`src/rtl/fib_arb_pkg.sv`:
```
// Shared types and constants for the FIB arbiter: FSM state encoding,
// FIB operation codes and default key widths.
package fib_arb_pkg;

    typedef enum logic [1:0] {
        ST_IDLE  = 2'd0,
        ST_ISSUE = 2'd1,
        ST_WAIT  = 2'd2,
        ST_DONE  = 2'd3
    } state_e;

    localparam logic FIB_OP_LOOKUP = 1'b0;
    localparam logic FIB_OP_INSERT = 1'b1;

    localparam int PREFIX_W_DEF = 64;
    localparam int LEN_W_DEF    = 6;

endpackage

```
`src/rtl/rr_arb2.sv`:
```
// Two-way round-robin arbiter: combinational grant, priority pointer
// that moves to the other requester whenever update_i accepts a grant.
module rr_arb2 (
    input  logic       clk,
    input  logic       rst,
    input  logic [1:0] req_i,
    input  logic       update_i,
    output logic [1:0] gnt_o,
    output logic       ptr_o
);

    // ptr_q names the requester that wins a tie (0 = requester 0).
    logic ptr_q;
    logic ptr_d;

    always_comb begin
        gnt_o = 2'b00;
        if (req_i == 2'b11) begin
            gnt_o = ptr_q ? 2'b10 : 2'b01;
        end else begin
            gnt_o = req_i;
        end
    end

    always_comb begin
        ptr_d = ptr_q;
        if (update_i && gnt_o[0]) begin
            ptr_d = 1'b1;
        end else if (update_i && gnt_o[1]) begin
            ptr_d = 1'b0;
        end
    end

    always_ff @(posedge clk or posedge rst) begin
        if (rst) begin
            ptr_q <= 1'b0;
        end else begin
            ptr_q <= ptr_d;
        end
    end

    assign ptr_o = ptr_q;

endmodule

```
`src/rtl/fib_arbiter.sv`:
```
// Arbitrates PIT lookups and data-side inserts onto a single FIB port.
// Define FIB_ARB_TIMEOUT_EN to abort a WAIT that exceeds TIMEOUT cycles.
module fib_arbiter
    import fib_arb_pkg::*;
#(
    parameter int PREFIX_W = PREFIX_W_DEF,
    parameter int LEN_W    = LEN_W_DEF,
    parameter int TIMEOUT  = 255
) (
    input  logic                clk,
    input  logic                rst,
    input  logic                pit_req,
    input  logic [PREFIX_W-1:0] pit_prefix,
    input  logic [LEN_W-1:0]    pit_len,
    output logic                pit_gnt,
    output logic                pit_done,
    output logic                pit_hit,
    input  logic                dat_req,
    input  logic [PREFIX_W-1:0] dat_prefix,
    input  logic [LEN_W-1:0]    dat_len,
    output logic                dat_gnt,
    output logic                dat_done,
    output logic                dat_ok,
    output logic                fib_start,
    output logic                fib_op,
    output logic [PREFIX_W-1:0] fib_prefix,
    output logic [LEN_W-1:0]    fib_len,
    input  logic                fib_ack,
    input  logic                fib_hit,
    input  logic                fib_rejected,
    output logic                err_timeout
);

    state_e              state_q;
    logic                pit_gnt_q, dat_gnt_q, fib_start_q;
    logic                pit_done_q, dat_done_q, pit_hit_q, dat_ok_q;
    logic                fib_op_q;
    logic [PREFIX_W-1:0] fib_prefix_q;
    logic [LEN_W-1:0]    fib_len_q;

    logic [1:0] arb_req;
    logic [1:0] arb_gnt;
    logic       arb_update;
    logic       arb_ptr_unused;

    assign arb_req    = {dat_req, pit_req};
    assign arb_update = (state_q == ST_IDLE) && (arb_gnt != 2'b00);

    rr_arb2 u_rr (
        .clk      (clk),
        .rst      (rst),
        .req_i    (arb_req),
        .update_i (arb_update),
        .gnt_o    (arb_gnt),
        .ptr_o    (arb_ptr_unused)
    );

`ifdef FIB_ARB_TIMEOUT_EN
    localparam logic [7:0] TIMEOUT_CNT = 8'(TIMEOUT);
    logic [7:0] wait_cnt_q;
    logic       err_timeout_q;
`else
    localparam logic [7:0] timeout_unused = 8'(TIMEOUT);
`endif

    always_ff @(posedge clk or posedge rst) begin
        if (rst) begin
            state_q      <= ST_IDLE;
            pit_gnt_q    <= 1'b0;
            dat_gnt_q    <= 1'b0;
            fib_start_q  <= 1'b0;
            pit_done_q   <= 1'b0;
            dat_done_q   <= 1'b0;
            pit_hit_q    <= 1'b0;
            dat_ok_q     <= 1'b0;
            fib_op_q     <= FIB_OP_LOOKUP;
            fib_prefix_q <= '0;
            fib_len_q    <= '0;
`ifdef FIB_ARB_TIMEOUT_EN
            wait_cnt_q    <= 8'd0;
            err_timeout_q <= 1'b0;
`endif
        end else begin
            // Every pulse output defaults low; states below raise them for one cycle.
            pit_gnt_q   <= 1'b0;
            dat_gnt_q   <= 1'b0;
            fib_start_q <= 1'b0;
            pit_done_q  <= 1'b0;
            dat_done_q  <= 1'b0;
            pit_hit_q   <= 1'b0;
            dat_ok_q    <= 1'b0;
`ifdef FIB_ARB_TIMEOUT_EN
            err_timeout_q <= 1'b0;
`endif
            case (state_q)
                ST_IDLE: begin
                    if (arb_gnt != 2'b00) begin
                        fib_op_q     <= arb_gnt[1] ? FIB_OP_INSERT : FIB_OP_LOOKUP;
                        fib_prefix_q <= arb_gnt[1] ? dat_prefix : pit_prefix;
                        fib_len_q    <= arb_gnt[1] ? dat_len : pit_len;
                        pit_gnt_q    <= arb_gnt[0];
                        dat_gnt_q    <= arb_gnt[1];
                        fib_start_q  <= 1'b1;
                        state_q      <= ST_ISSUE;
                    end
                end
                ST_ISSUE: begin
`ifdef FIB_ARB_TIMEOUT_EN
                    wait_cnt_q <= 8'd0;
`endif
                    state_q <= ST_WAIT;
                end
                ST_WAIT: begin
                    if (fib_ack) begin
                        state_q <= ST_DONE;
                        if (fib_op_q == FIB_OP_INSERT) begin
                            dat_done_q <= 1'b1;
                            dat_ok_q   <= ~fib_rejected;
                        end else begin
                            pit_done_q <= 1'b1;
                            pit_hit_q  <= fib_hit;
                        end
                    end
`ifdef FIB_ARB_TIMEOUT_EN
                    else if (wait_cnt_q == TIMEOUT_CNT) begin
                        state_q       <= ST_DONE;
                        err_timeout_q <= 1'b1;
                        dat_done_q    <= (fib_op_q == FIB_OP_INSERT);
                        pit_done_q    <= (fib_op_q == FIB_OP_LOOKUP);
                    end else begin
                        wait_cnt_q <= wait_cnt_q + 8'd1;
                    end
`endif
                end
                ST_DONE: begin
                    state_q <= ST_IDLE;
                end
                default: begin
                    state_q <= ST_IDLE;
                end
            endcase
        end
    end

    assign pit_gnt    = pit_gnt_q;
    assign dat_gnt    = dat_gnt_q;
    assign fib_start  = fib_start_q;
    assign pit_done   = pit_done_q;
    assign dat_done   = dat_done_q;
    assign pit_hit    = pit_hit_q;
    assign dat_ok     = dat_ok_q;
    assign fib_op     = fib_op_q;
    assign fib_prefix = fib_prefix_q;
    assign fib_len    = fib_len_q;
`ifdef FIB_ARB_TIMEOUT_EN
    assign err_timeout = err_timeout_q;
`else
    assign err_timeout = 1'b0;
`endif

endmodule

```
`config.mk`:
```
export PLATFORM = asap7
export DESIGN_NAME = fib_arbiter
export DESIGN_NICKNAME = d
export VERILOG_FILES = /design/src/rtl/fib_arb_pkg.sv /design/src/rtl/rr_arb2.sv /design/src/rtl/fib_arbiter.sv
export SDC_FILE = /design/constraint.sdc
export NUM_CORES = 1
export LEC_CHECK = 0
export ABC_AREA = 1
export BUFFER_PORTS_ARGS = -buffer_cell BUFx2_ASAP7_75t_R
export CAP_MARGIN = 20
export CORE_ASPECT_RATIO = 0.5
export CORE_MARGIN = 1.5
export CORE_UTILIZATION = 51
export CORNER = WC
export DETAILED_ROUTE_END_ITERATION = 10
export PLACE_DENSITY = 0.91
export SYNTH_ARGS = -nofsm -noshare
export SYNTH_HDL_FRONTEND = slang
export SYNTH_SLANG_ARGS = --single-unit
```
`constraint.sdc`:
```
# times in ps, capacitances in fF
create_clock -name clk -period 530 [get_ports clk]
set_input_delay 106 -clock clk [delete_from_list [all_inputs] [get_ports clk]]
set_output_delay 106 -clock clk [all_outputs]
set_load 0.5 [all_outputs]
```
==> flow_summary.toml, run 1 <==
[cts]
cts_buffer_depth = 2
cts_setup_buffers = 0
cts_tree = "done"
numCtsBuffers = 9
cts-root-buf = "BUFx4"
cts_sinks = 81
htreeDepth = 3
post_cts_resized = 0
path_clk_slew_ps = 36
postCtsHoldBufs = 0
clk_latency_ps = 90

[yosys]
synth_comb_area_leader = "compound AO/OA/AOI/OAI gates"
avgSynthCellArea_um2 = 0.144
netlist_area_um2 = 73.6
synthAdderAreaFrac_pct = 0
ys_warn_count = 1
ys_types = 17
synth_cells = 511
synth_simple_gate_area_share_pct = 1.82
synth-xor-area-share_pct = 0.218
ys_seq_elements = 81
seq_area_frac_synth_pct = 41.7
synth_compound_area_share_pct = 44.7

[sta]
fin_ws_ps = 115
max_clock_freq_ghz = 2.41
fin_skew_ps = 5.35
max_slew_margin_pct = 9.16
rsz0062_at_grt = "false"
setup_violations = 0
finalSetupTns_ps = 0
fin_crit_sh_pct = 78.3
slew_viol_final = 0
hold_viol_final = 0
worst_pin_slew_ps = 291
timing.final.crit_period_ps = 415

[min_path]
hold_class = "in -> reg"
min_delay_path_depth = 3
hp-start = "pit_prefix[16]"

[routing]
wl_m4_um = 202
viasPerCell = 6.92
routed_wl_um = 1830
dr_total_vias = 5913
first_pass_iters = 4
wl_m3_um = 871
wl_m2_um = 546
drc = 0
drt_iter0_markers = 62
ant_nets = 0
avgRoutedWirePerCell_um = 2.14

[global_routing]
grt.total_usage_pct = 9.70
grt_pass1_wl_um = 2910
grt-ovfl-total = 0
grt_max_degree = 72
grt_pass1_vias = 5706

[finish]
layout-drive-gt1-share_pct = 32.2
synthToLayoutAreaGrowth_pct = 26.7
n_antenna_cell = 0
final_nets = 937
layout_common_cells = "BUFx2 (227), OAI21x1 (212), INVx1 (83), DFFASRHQNx1 (81), TIEHIx1 (81)"
seqCellArea_um2 = 30.7
multi_input_area_um2 = 34.4
fill_cells = 722
mostFrequentLayoutCell = "BUFx2"
final_cells = 854
stdcell_area_um2 = 93.3

[worst_setup_path]
worst_r2r_endpoint = "fib_prefix[61]$_DFFE_PP0P_"
reg2reg_from = "state_q[1]$_DFFE_PP0P_"
startpoint = "state_q[1]$_DFFE_PP0P_"
worst_setup_path_start_kind = "flip-flop"
endpoint_kind = "flip-flop"
cp_max_fo = 71
arrival_ps = 474
worstSetupEndpoint = "fib_prefix[61]$_DFFE_PP0P_"
r2r_cells = 4
criticalPathCategory = "reg -> reg"
regToRegSetupSlack_ps = 115
cp.required_ps = 589

[place]
portBuffers = 224
placed_area_um2 = 91.9
dp.cells = 841
place_congestion = 0.548
hpwl_um = 1360
dp_slack_ps = 133

[floorplan]
core_area_um2 = 142
initial_core_util_pct = 51.9
die_width_um = 20.0
top_level_ports = 226
die_h_um = 11.5
die-area_um2 = 230
row_count = 31

[power_and_ir_drop]
p_int_mw = 0.465
p_leak_nw = 808
pwr-share-clk_pct = 10.1
seq_power_share_pct = 32.7
peakVddDrop_v = 0.00549
power_mw = 0.807
swShare_pct = 42.3
power.switching_mw = 0.341
p_per_area_mw_per_mm2 = 8650
pwr-share-comb_pct = 57.1

[job]
cap_violations = 0

[run_status]
status = "finished, final reports clean"
-- synthesized netlist by cell type (all sizes together) --
master     instances  area, um2
NAND2              3      0.262
TIELO              1     0.0437
BUF               47       4.77
OR2                1     0.0875
OAI21            212       24.7
AOI21             70       8.16
DFFASRHQN         81       30.7
TIEHI              1     0.0437
INV               84       3.67
XOR2               1      0.160
AND3               3      0.262
AND2               2      0.175
NOR2               5      0.554
-- power groups by stage --
stage | registers [mW] | clock network (mW) | logic (mW)
floorplan | 0.267 | 0 | 0.360
global placement | 0.268 | 0 | 0.457
detailed placement | 0.269 | 0 | 0.465
CTS | 0.265 | 0.0831 | 0.466
global route | 0.268 | 0.0872 | 0.490
finish | 0.264 | 0.0818 | 0.461
-- metrics by stage --
stage	hold WS (ps)	utilization (%)
2_1_floorplan	87.5	-
3_3_place_gp	91.7	64.7
3_5_place_dp	92.2	64.7
4_1_cts	33.9	65.7
5_1_grt	29.9	65.7
6_report	35.9	65.7
-- critical path, cell delays in order, from the launching register on --
cell	delay [ps]
DFFASRHQNx1	112
NAND2x1	50
BUFx6f	103
OAI21x1	44
OAI21x1	20
-- layer usage --
metal  vias up  part of all wire (%)  GRT usage [%]
M7           -                     0              0
M6           2                     0              0
M5           2                    11           6.02
M4         177                    11           3.36
M3         489                    48           19.1
M2        3082                    30           19.4
M1        2161                     -              -
-- area by class of cell --
class / instances / area share, %
clock buffer: 13 / 1.55
inverter: 84 / 3.97
multi-input combinational: 297 / 36.9
sequential: 81 / 32.9
tap: 62 / 1.94
tie: 82 / 3.84
timing repair buffer: 235 / 18.9
-- logic make-up (layout without fill, tap and decap cells) --
| kind of cell | after synthesis | after routing |
|---|---|---|
| AO/OA/AOI/OAI | 282 | 282 |
| XOR/XNOR | 1 | 1 |
| buffers and inverters | 131 | 332 |
| flip-flops | 81 | 81 |
| other | 2 | 82 |
| AND/OR/NAND/NOR | 14 | 14 |
-- state kept, by name, summed over array words and instances, names as in the netlist --
| signal | count |
|---|---|
| dat_done | 1 |
| dat_gnt | 1 |
| fib_len | 6 |
| pit_hit | 1 |
| state_q | 2 |
| fib_start | 1 |
| dat_ok | 1 |
| fib_prefix | 64 |
| fib_op | 1 |
| pit_done | 1 |
| pit_gnt | 1 |
| u_rr.ptr_o | 1 |
-- worst min-delay path by stage --
stage / end
2_1_floorplan: u_rr.ptr_o$_DFFE_PP0P_
4_1_cts: pit_hit$_DFF_PP0_
6_report: fib_prefix[16]$_DFFE_PP0P_
5_1_grt: pit_hit$_DFF_PP0_
3_3_place_gp: u_rr.ptr_o$_DFFE_PP0P_
3_5_place_dp: u_rr.ptr_o$_DFFE_PP0P_
No activity file was read; power rests on OpenSTA's default activity.
==> inputs of run 2 (changes only) <==
--- a/config.mk
+++ b/config.mk
@@ -10,10 +10,10 @@
 export CAP_MARGIN = 20
 export CORE_ASPECT_RATIO = 0.5
 export CORE_MARGIN = 1.5
-export CORE_UTILIZATION = 51
+export CORE_UTILIZATION = 46
 export CORNER = WC
 export DETAILED_ROUTE_END_ITERATION = 10
-export PLACE_DENSITY = 0.91
+export PLACE_DENSITY = 0.87
 export SYNTH_ARGS = -nofsm -noshare
 export SYNTH_HDL_FRONTEND = slang
 export SYNTH_SLANG_ARGS = --single-unit
==> constraint.sdc (replaced) <==
# times in ps, capacitances in fF
create_clock -name clk -period 342 [get_ports clk]
set_input_delay 68.4 -clock clk [delete_from_list [all_inputs] [get_ports clk]]
set_output_delay 68.4 -clock clk [all_outputs]
set_load 0.5 [all_outputs]
==> run 2 against run 1 <==
Effect of this change: die area up 8.6%; global-route usage up 0.62 points; clock skew up 0.084 ps; via count up 15%; critical path depth up 1; sequential cell count unchanged; sequential share of layout area down 4.1 points; non-clock buffer count up 165; the run now ends with setup timing unresolved; clock power up 75%; hold slack worse by 34 ps; largest power group unchanged; fmax up 20%.
==> flow_summary.toml, run 2 (same netlist as run 1, synthesis figures left out) <==
[sta]
worst_pin_slew_ps = 229
timing.final.crit_period_ps = 345
fin_crit_sh_pct = 101
max_slew_margin_pct = 28.4
finalSetupTns_ps = -7.47
slew_viol_final = 0
rsz0062_at_grt = "true"
hold_viol_final = 0
setup_violations = 3
max_clock_freq_ghz = 2.90
fin_skew_ps = 5.43
fin_hold_ws_ps = 1.82
fin_ws_ps = -3.41

[global_routing]
m2_usage_pct = 19.1
m3_usage_pct = 22.7
grt_max_degree = 71
grt_util_m4_pct = 3.33
grt-ovfl-total = 0
grt_pass1_wl_um = 3270
grt.total_usage_pct = 10.3
gr-max-usage-layer = "M3"
grt_pass1_vias = 6621

[finish]
layout_common_cells = "BUFx2 (372), OAI21x1 (212), INVx1 (82), DFFASRHQNx1 (81), TIEHIx1 (81)"
final_cells = 1024
final_util_pct = 69.0
synthToLayoutAreaGrowth_pct = 44.8
layout-drive-gt1-share_pct = 44.2
largest_register_ffs = 64
n_antenna_cell = 0
final_nets = 1102
mostFrequentLayoutCell = "BUFx2"

[routing]
first_pass_iters = 4
ant_nets = 0
wl_m2_um = 624
dr_total_vias = 6828
avgRoutedWirePerCell_um = 2.15
drt_iter0_markers = 106
viasPerCell = 6.67
drc = 0
routed_wl_um = 2210
wl_m3_um = 1130
wl_m4_um = 244

[floorplan]
initial_core_util_pct = 47.7
die-area_um2 = 250
die_width_um = 20.9
top_level_ports = 226
core_area_um2 = 154
die_h_um = 11.9
row_count = 32

[worst_setup_path]
cp_cell_sequence = "NAND2x1 -> NOR2x2 -> BUFx5 -> OAI21x1 -> OAI21x1"
cp_max_fo = 12
arrival_ps = 408
worst_setup_path_start_kind = "flip-flop"
cp.required_ps = 405
slowest_delay_ps = 100
regToRegSetupSlack_ps = -3
cp_slowest_cell = "DFFASRHQNx1"
criticalPathCategory = "reg -> reg"
startpoint = "state_q[1]$_DFFE_PP0P_"
r2r_cells = 5
endpoint_kind = "flip-flop"
worst_r2r_endpoint = "fib_prefix[58]$_DFFE_PP0P_"
reg2reg_from = "state_q[1]$_DFFE_PP0P_"
worstSetupEndpoint = "fib_prefix[58]$_DFFE_PP0P_"
cp_common_cell = "OAI21x1"

[place]
portBuffers = 224
place_congestion = 0.560
dp.cells = 862
hpwl_um = 1550

[cts]
path_clk_slew_ps = 39
cts-root-buf = "BUFx4"
cts_buffer_depth = 2
numCtsBuffers = 9
clk_latency_ps = 94
cts_sinks = 81
htreeDepth = 3
cts_tree = "done"

[min_path]
hold_class = "in -> reg"

[job]
cap_violations = 0

[power_and_ir_drop]
p_per_area_mw_per_mm2 = 12500
p_leak_nw = 995
peakVddDrop_v = 0.00499

[run_status]
status = "complete, but fails checks"
violations = "setup timing"
## run 2: cell types whose count changed in the layout (fill, tap and decap cells not counted)
cell | previous run | this run
BUFx2 | 227 | 372
BUFx3 | 1 | 6
BUFx6f | 5 | 10
BUFx4f | 0 | 3
BUFx5 | 3 | 6
INVx3 | 1 | 3
BUFx10 | 1 | 2
BUFx4 | 10 | 11
INVx1 | 83 | 82
INVx2 | 0 | 1
INVx4 | 0 | 1
INVx5 | 0 | 1
INVx6 | 0 | 1
## run 2: worst max-delay path, delay by kind of cell (launching register included)
family | cells | cell delay (ps)
DFF | 1 | 100
and+or+nand+nor | 2 | 82
buffers and inverters | 1 | 71
AOI/OAI and AO/OA | 2 | 51
## run 2: worst min-delay path by stage
stage	to	slack, ps	from	cells after the start
floorplan	pit_hit$_DFF_PP0_	71	fib_hit	1
global placement	fib_prefix[48]$_DFFE_PP0P_	94	fib_prefix[48]$_DFFE_PP0P_	3
detailed placement	fib_prefix[27]$_DFFE_PP0P_	95	fib_prefix[27]$_DFFE_PP0P_	3
CTS	fib_prefix[4]$_DFFE_PP0P_	0.0001	dat_prefix[4]	3
global route	fib_prefix[49]$_DFFE_PP0P_	-1	dat_prefix[49]	3
finish	fib_prefix[49]$_DFFE_PP0P_	2	dat_prefix[49]	3
## run 2: per-layer routing
metal  vias to the layer above  share of wire [%]
M7                           -                  0
M5                           0                9.4
M2                        3609                 28
M4                         180                 11
M3                         545                 51
M6                           0                  0
M1                        2494                  -
## run 2: cell type report
| class | count | area (um2) |
|---|---|---|
| fillers | 685 | 47.9 |
| clock buffers | 11 | 1.30 |
| well taps | 64 | 1.87 |
| multi-input cells | 297 | 34.4 |
| inverters | 84 | 3.72 |
| tie cells | 82 | 3.59 |
| flip-flops and latches | 81 | 30.7 |
| clock inverters | 5 | 0.452 |
| repair buffers | 400 | 30.6 |
## run 2: through the flow
step | instance area (um2) | power (mW) | worst slack [ps]
2_1_floorplan | 77.1 | 0.971 | 10.6
3_3_place_gp | 93.6 | 1.15 | -2.65
3_5_place_dp | 93.6 | 1.16 | -10.4
4_1_cts | 104 | 1.32 | -2.68
5_1_grt | 107 | 1.39 | -6.89
6_report | 107 | 1.34 | -3.41
## run 2: what timing repair did
item | CTS | global route
cloned | 0 | 2
pin swaps | 0 | 1
setup buffers | 1 | 6
setup endpoints to repair | 4 | 66
gates resized for setup | 0 | 21
hold buffers | 118 | 19
hold endpoints to repair | 91 | 19
## run 2: report_power, final
part / total (mW) / leakage, nW / switching (mW) / internal [mW]
registers: 0.409 / 189 / 0.0331 / 0.376
clock network: 0.143 / 29.8 / 0.0819 / 0.0608
logic: 0.785 / 776 / 0.460 / 0.324
==> inputs of run 3 (changes only) <==
--- a/config.mk
+++ b/config.mk
@@ -5,15 +5,16 @@
 export SDC_FILE = /design/constraint.sdc
 export NUM_CORES = 1
 export LEC_CHECK = 0
-export ABC_AREA = 1
 export BUFFER_PORTS_ARGS = -buffer_cell BUFx2_ASAP7_75t_R
 export CAP_MARGIN = 20
 export CORE_ASPECT_RATIO = 0.5
 export CORE_MARGIN = 1.5
-export CORE_UTILIZATION = 46
+export CORE_UTILIZATION = 45
 export CORNER = WC
 export DETAILED_ROUTE_END_ITERATION = 10
 export PLACE_DENSITY = 0.87
 export SYNTH_ARGS = -nofsm -noshare
 export SYNTH_HDL_FRONTEND = slang
+export SYNTH_HIERARCHICAL = 1
+export SYNTH_MINIMUM_KEEP_SIZE = 0
 export SYNTH_SLANG_ARGS = --single-unit
==> constraint.sdc (replaced) <==
# times in ps, capacitances in fF
create_clock -name clk -period 342 [get_ports clk]
set_input_delay 68.4 -clock clk [delete_from_list [all_inputs] [get_ports clk]]
set_output_delay 68.4 -clock clk [all_outputs]
set_load 1 [all_outputs]
==> run 3 against run 2 <==
Effect of this change: the flow still finishes with violations (setup timing); setup slack got worse by 44 ps; clock power about the same; sequential cell count unchanged; synthesized cell count decreased by 2.5%; via count decreased by 20%; hold slack improved by 17 ps.
==> flow_summary.toml, run 3 <==
[global_routing]
grt-ovfl-total = 0
grt_pass1_wl_um = 2610
grt.total_usage_pct = 8.86
grt_pass1_vias = 5414
grt_max_degree = 59

[floorplan]
die_width_um = 20.0
core_area_um2 = 137
die_h_um = 11.5
die-area_um2 = 229
row_count = 30
top_level_ports = 226
initial_core_util_pct = 47.3

[yosys]
synth_top_area_cell = "DFFASRHQNx1"
synth_comb_area_leader = "compound AO/OA/AOI/OAI gates"
synthAdderAreaFrac_pct = 0
seq_area_frac_synth_pct = 47.4
ys_seq_elements = 81
yosys-top-cells-area = "DFFASRHQNx1 (47%), AOI21x1 (13%), OA211x2 (13%)"
synth_cells = 498
synth_compound_area_share_pct = 26.0
yosysTopAreaCellShare_pct = 47.4
synth.most_common_cell = "INVx1"
synth_simple_gate_area_share_pct = 10.9
ys_types = 20
avgSynthCellArea_um2 = 0.130
yosys-top-cells-count = "INVx1 (154), DFFASRHQNx1 (81), AOI21x1 (71), NAND2x1 (71), OA211x2 (70)"
ys_warn_count = 33
synthFlopType = "DFFASRHQNx1"
synth-xor-area-share_pct = 0.248
async_flop_share_pct = 100
netlist_area_um2 = 64.8

[finish]
final_cells = 883
mostFrequentLayoutCell = "BUFx2"
synthToLayoutAreaGrowth_pct = 39.2
final_nets = 965
largest_register_ffs = 64
fill_cells = 712
layout_common_cells = "BUFx2 (238), INVx1 (152), DFFASRHQNx1 (81), TIEHIx1 (81)"
layout-drive-gt1-share_pct = 43.5
n_antenna_cell = 0

[run_status]
status = "complete, but fails checks"
violations = "setup timing"

[sta]
rsz0062_at_grt = "true"
max_slew_margin_pct = 53.5
fin_ws_ps = -47.5
fin_hold_ws_ps = 18.9
timing.final.crit_period_ps = 389
fin_crit_sh_pct = 114
max_clock_freq_ghz = 2.57
hold_viol_final = 0
finalSetupTns_ps = -2652
fin_skew_ps = 6.49
setup_violations = 72
slew_viol_final = 0
worst_pin_slew_ps = 149

[routing]
dr_total_vias = 5490
first_pass_iters = 4
wl_m4_um = 151
viasPerCell = 6.22
ant_nets = 0
drt_iter0_markers = 170
avgRoutedWirePerCell_um = 1.91
wl_m2_um = 480
routed_wl_um = 1690
drc = 0
wl_m3_um = 835

[cts]
htreeDepth = 3
cts_sinks = 81
numCtsBuffers = 9
cts_tree = "done"
cts-root-buf = "BUFx4"
clk_latency_ps = 94
cts_buffer_depth = 2
path_clk_slew_ps = 41

[place]
portBuffers = 224
dp.cells = 855
dp_slack_ps = -57.1
place_congestion = 0.558
hpwl_um = 1370

[job]
cap_violations = 0

[power_and_ir_drop]
peakVddDrop_v = 0.00469
p_leak_nw = 883
p_per_area_mw_per_mm2 = 12800

[worst_setup_path]
startpoint = "u_rr/ptr_o$_DFFE_PP0P_"
worst_r2r_endpoint = "fib_prefix[8]$_DFFE_PP0P_"
cp_max_fo = 31
cp.required_ps = 401
worstSetupEndpoint = "fib_prefix[8]$_DFFE_PP0P_"
arrival_ps = 448
criticalPathCategory = "reg -> reg"
worst_setup_path_start_kind = "flip-flop"
r2r_cells = 6
regToRegSetupSlack_ps = -47
reg2reg_from = "u_rr/ptr_o$_DFFE_PP0P_"
endpoint_kind = "flip-flop"

[min_path]
hold_class = "in -> reg"
==> run 3: cell count changes in the layout (fill, tap and decap cells not counted), moves of 6 or more <==
cell / delta
OA211x2: +70
OAI21x1: -211
INVx1: +70
BUFx12f: +8
BUFx5: -6
BUFx2: -134
NAND2x1: +68
==> run 3: routing by layer <==
layer,part of all wire (%),GRT usage [%],up-vias
M1,-,-,2086
M2,28,14.8,2853
M3,50,18.5,366
M4,9.0,3.78,185
M5,13,6.55,0
M6,0,0,0
M7,0,0,-
==> run 3: repair_timing <==
| item | in CTS | in global routing |
|---|---|---|
| resized for setup | 29 | 3 |
| endpoints found under the setup margin | 74 | 73 |
| setup buffers | 4 | 2 |
| pin swaps | 1 | 0 |
| gates cloned | 2 | 0 |
| hold buffers | 4 | 0 |
| hold endpoints to repair | 3 | 0 |
==> run 3: worst min-delay path by stage <==
| stage | start | endpoint | slack [ps] | depth (start not counted) |
|---|---|---|---|---|
| floorplan | rst | u_rr/ptr_o$_DFFE_PP0P_ | 46 | 1 |
| global placement | rst | u_rr/ptr_o$_DFFE_PP0P_ | 80 | 2 |
| detailed placement | rst | u_rr/ptr_o$_DFFE_PP0P_ | 80 | 2 |
| CTS | fib_rejected | dat_ok$_DFF_PP0_ | 14 | 4 |
| global route | fib_hit | pit_hit$_DFF_PP0_ | 14 | 3 |
| finish | fib_hit | pit_hit$_DFF_PP0_ | 19 | 3 |
==> run 3: through the flow <==
step | cell area, um2 | utilization [%] | total power, mW
2_1_floorplan | 68.2 | - | 0.817
3_3_place_gp | 86.0 | 62.8 | 0.984
3_5_place_dp | 86.0 | 62.8 | 0.995
4_1_cts | 89.9 | 65.7 | 1.16
5_1_grt | 90.1 | 65.8 | 1.20
6_report | 90.1 | 65.8 | 1.15
==> run 3: final cells by class <==
cell class	instances	area [um2]	area share, %
tie cells	82	3.59	3.98
clock buffers	11	1.30	1.44
flip-flops and latches	81	30.7	34.1
well taps	60	1.75	1.94
multi-input cells	227	24.1	26.7
inverters	156	6.93	7.68
repair buffers	261	21.3	23.7
clock inverters	5	0.452	0.501
==> run 3: kinds of logic after synthesis <==
family,count (synthesis)
XOR/XNOR,1
AO/OA/AOI/OAI,145
other,3
buffers and inverters,187
AND/OR/NAND/NOR,81
flip-flops,81
==> run 3: where the power goes <==
group / leakage, nW / internal [mW] / total (mW) / switching, mW
Combinational: 644 / 0.283 / 0.548 / 0.265
Sequential: 209 / 0.385 / 0.463 / 0.0780
Clock: 29.8 / 0.0607 / 0.141 / 0.0801
Total: 883 / 0.728 / 1.15 / 0.423
==> run 3: critical path, stage by stage, from the launching register on <==
cell and delay, ps:
DFFASRHQNx1 116, OA21x2 50, OAI21x1 33, INVx4 27
BUFx12f 36, OA211x2 62, AOI21x1 21
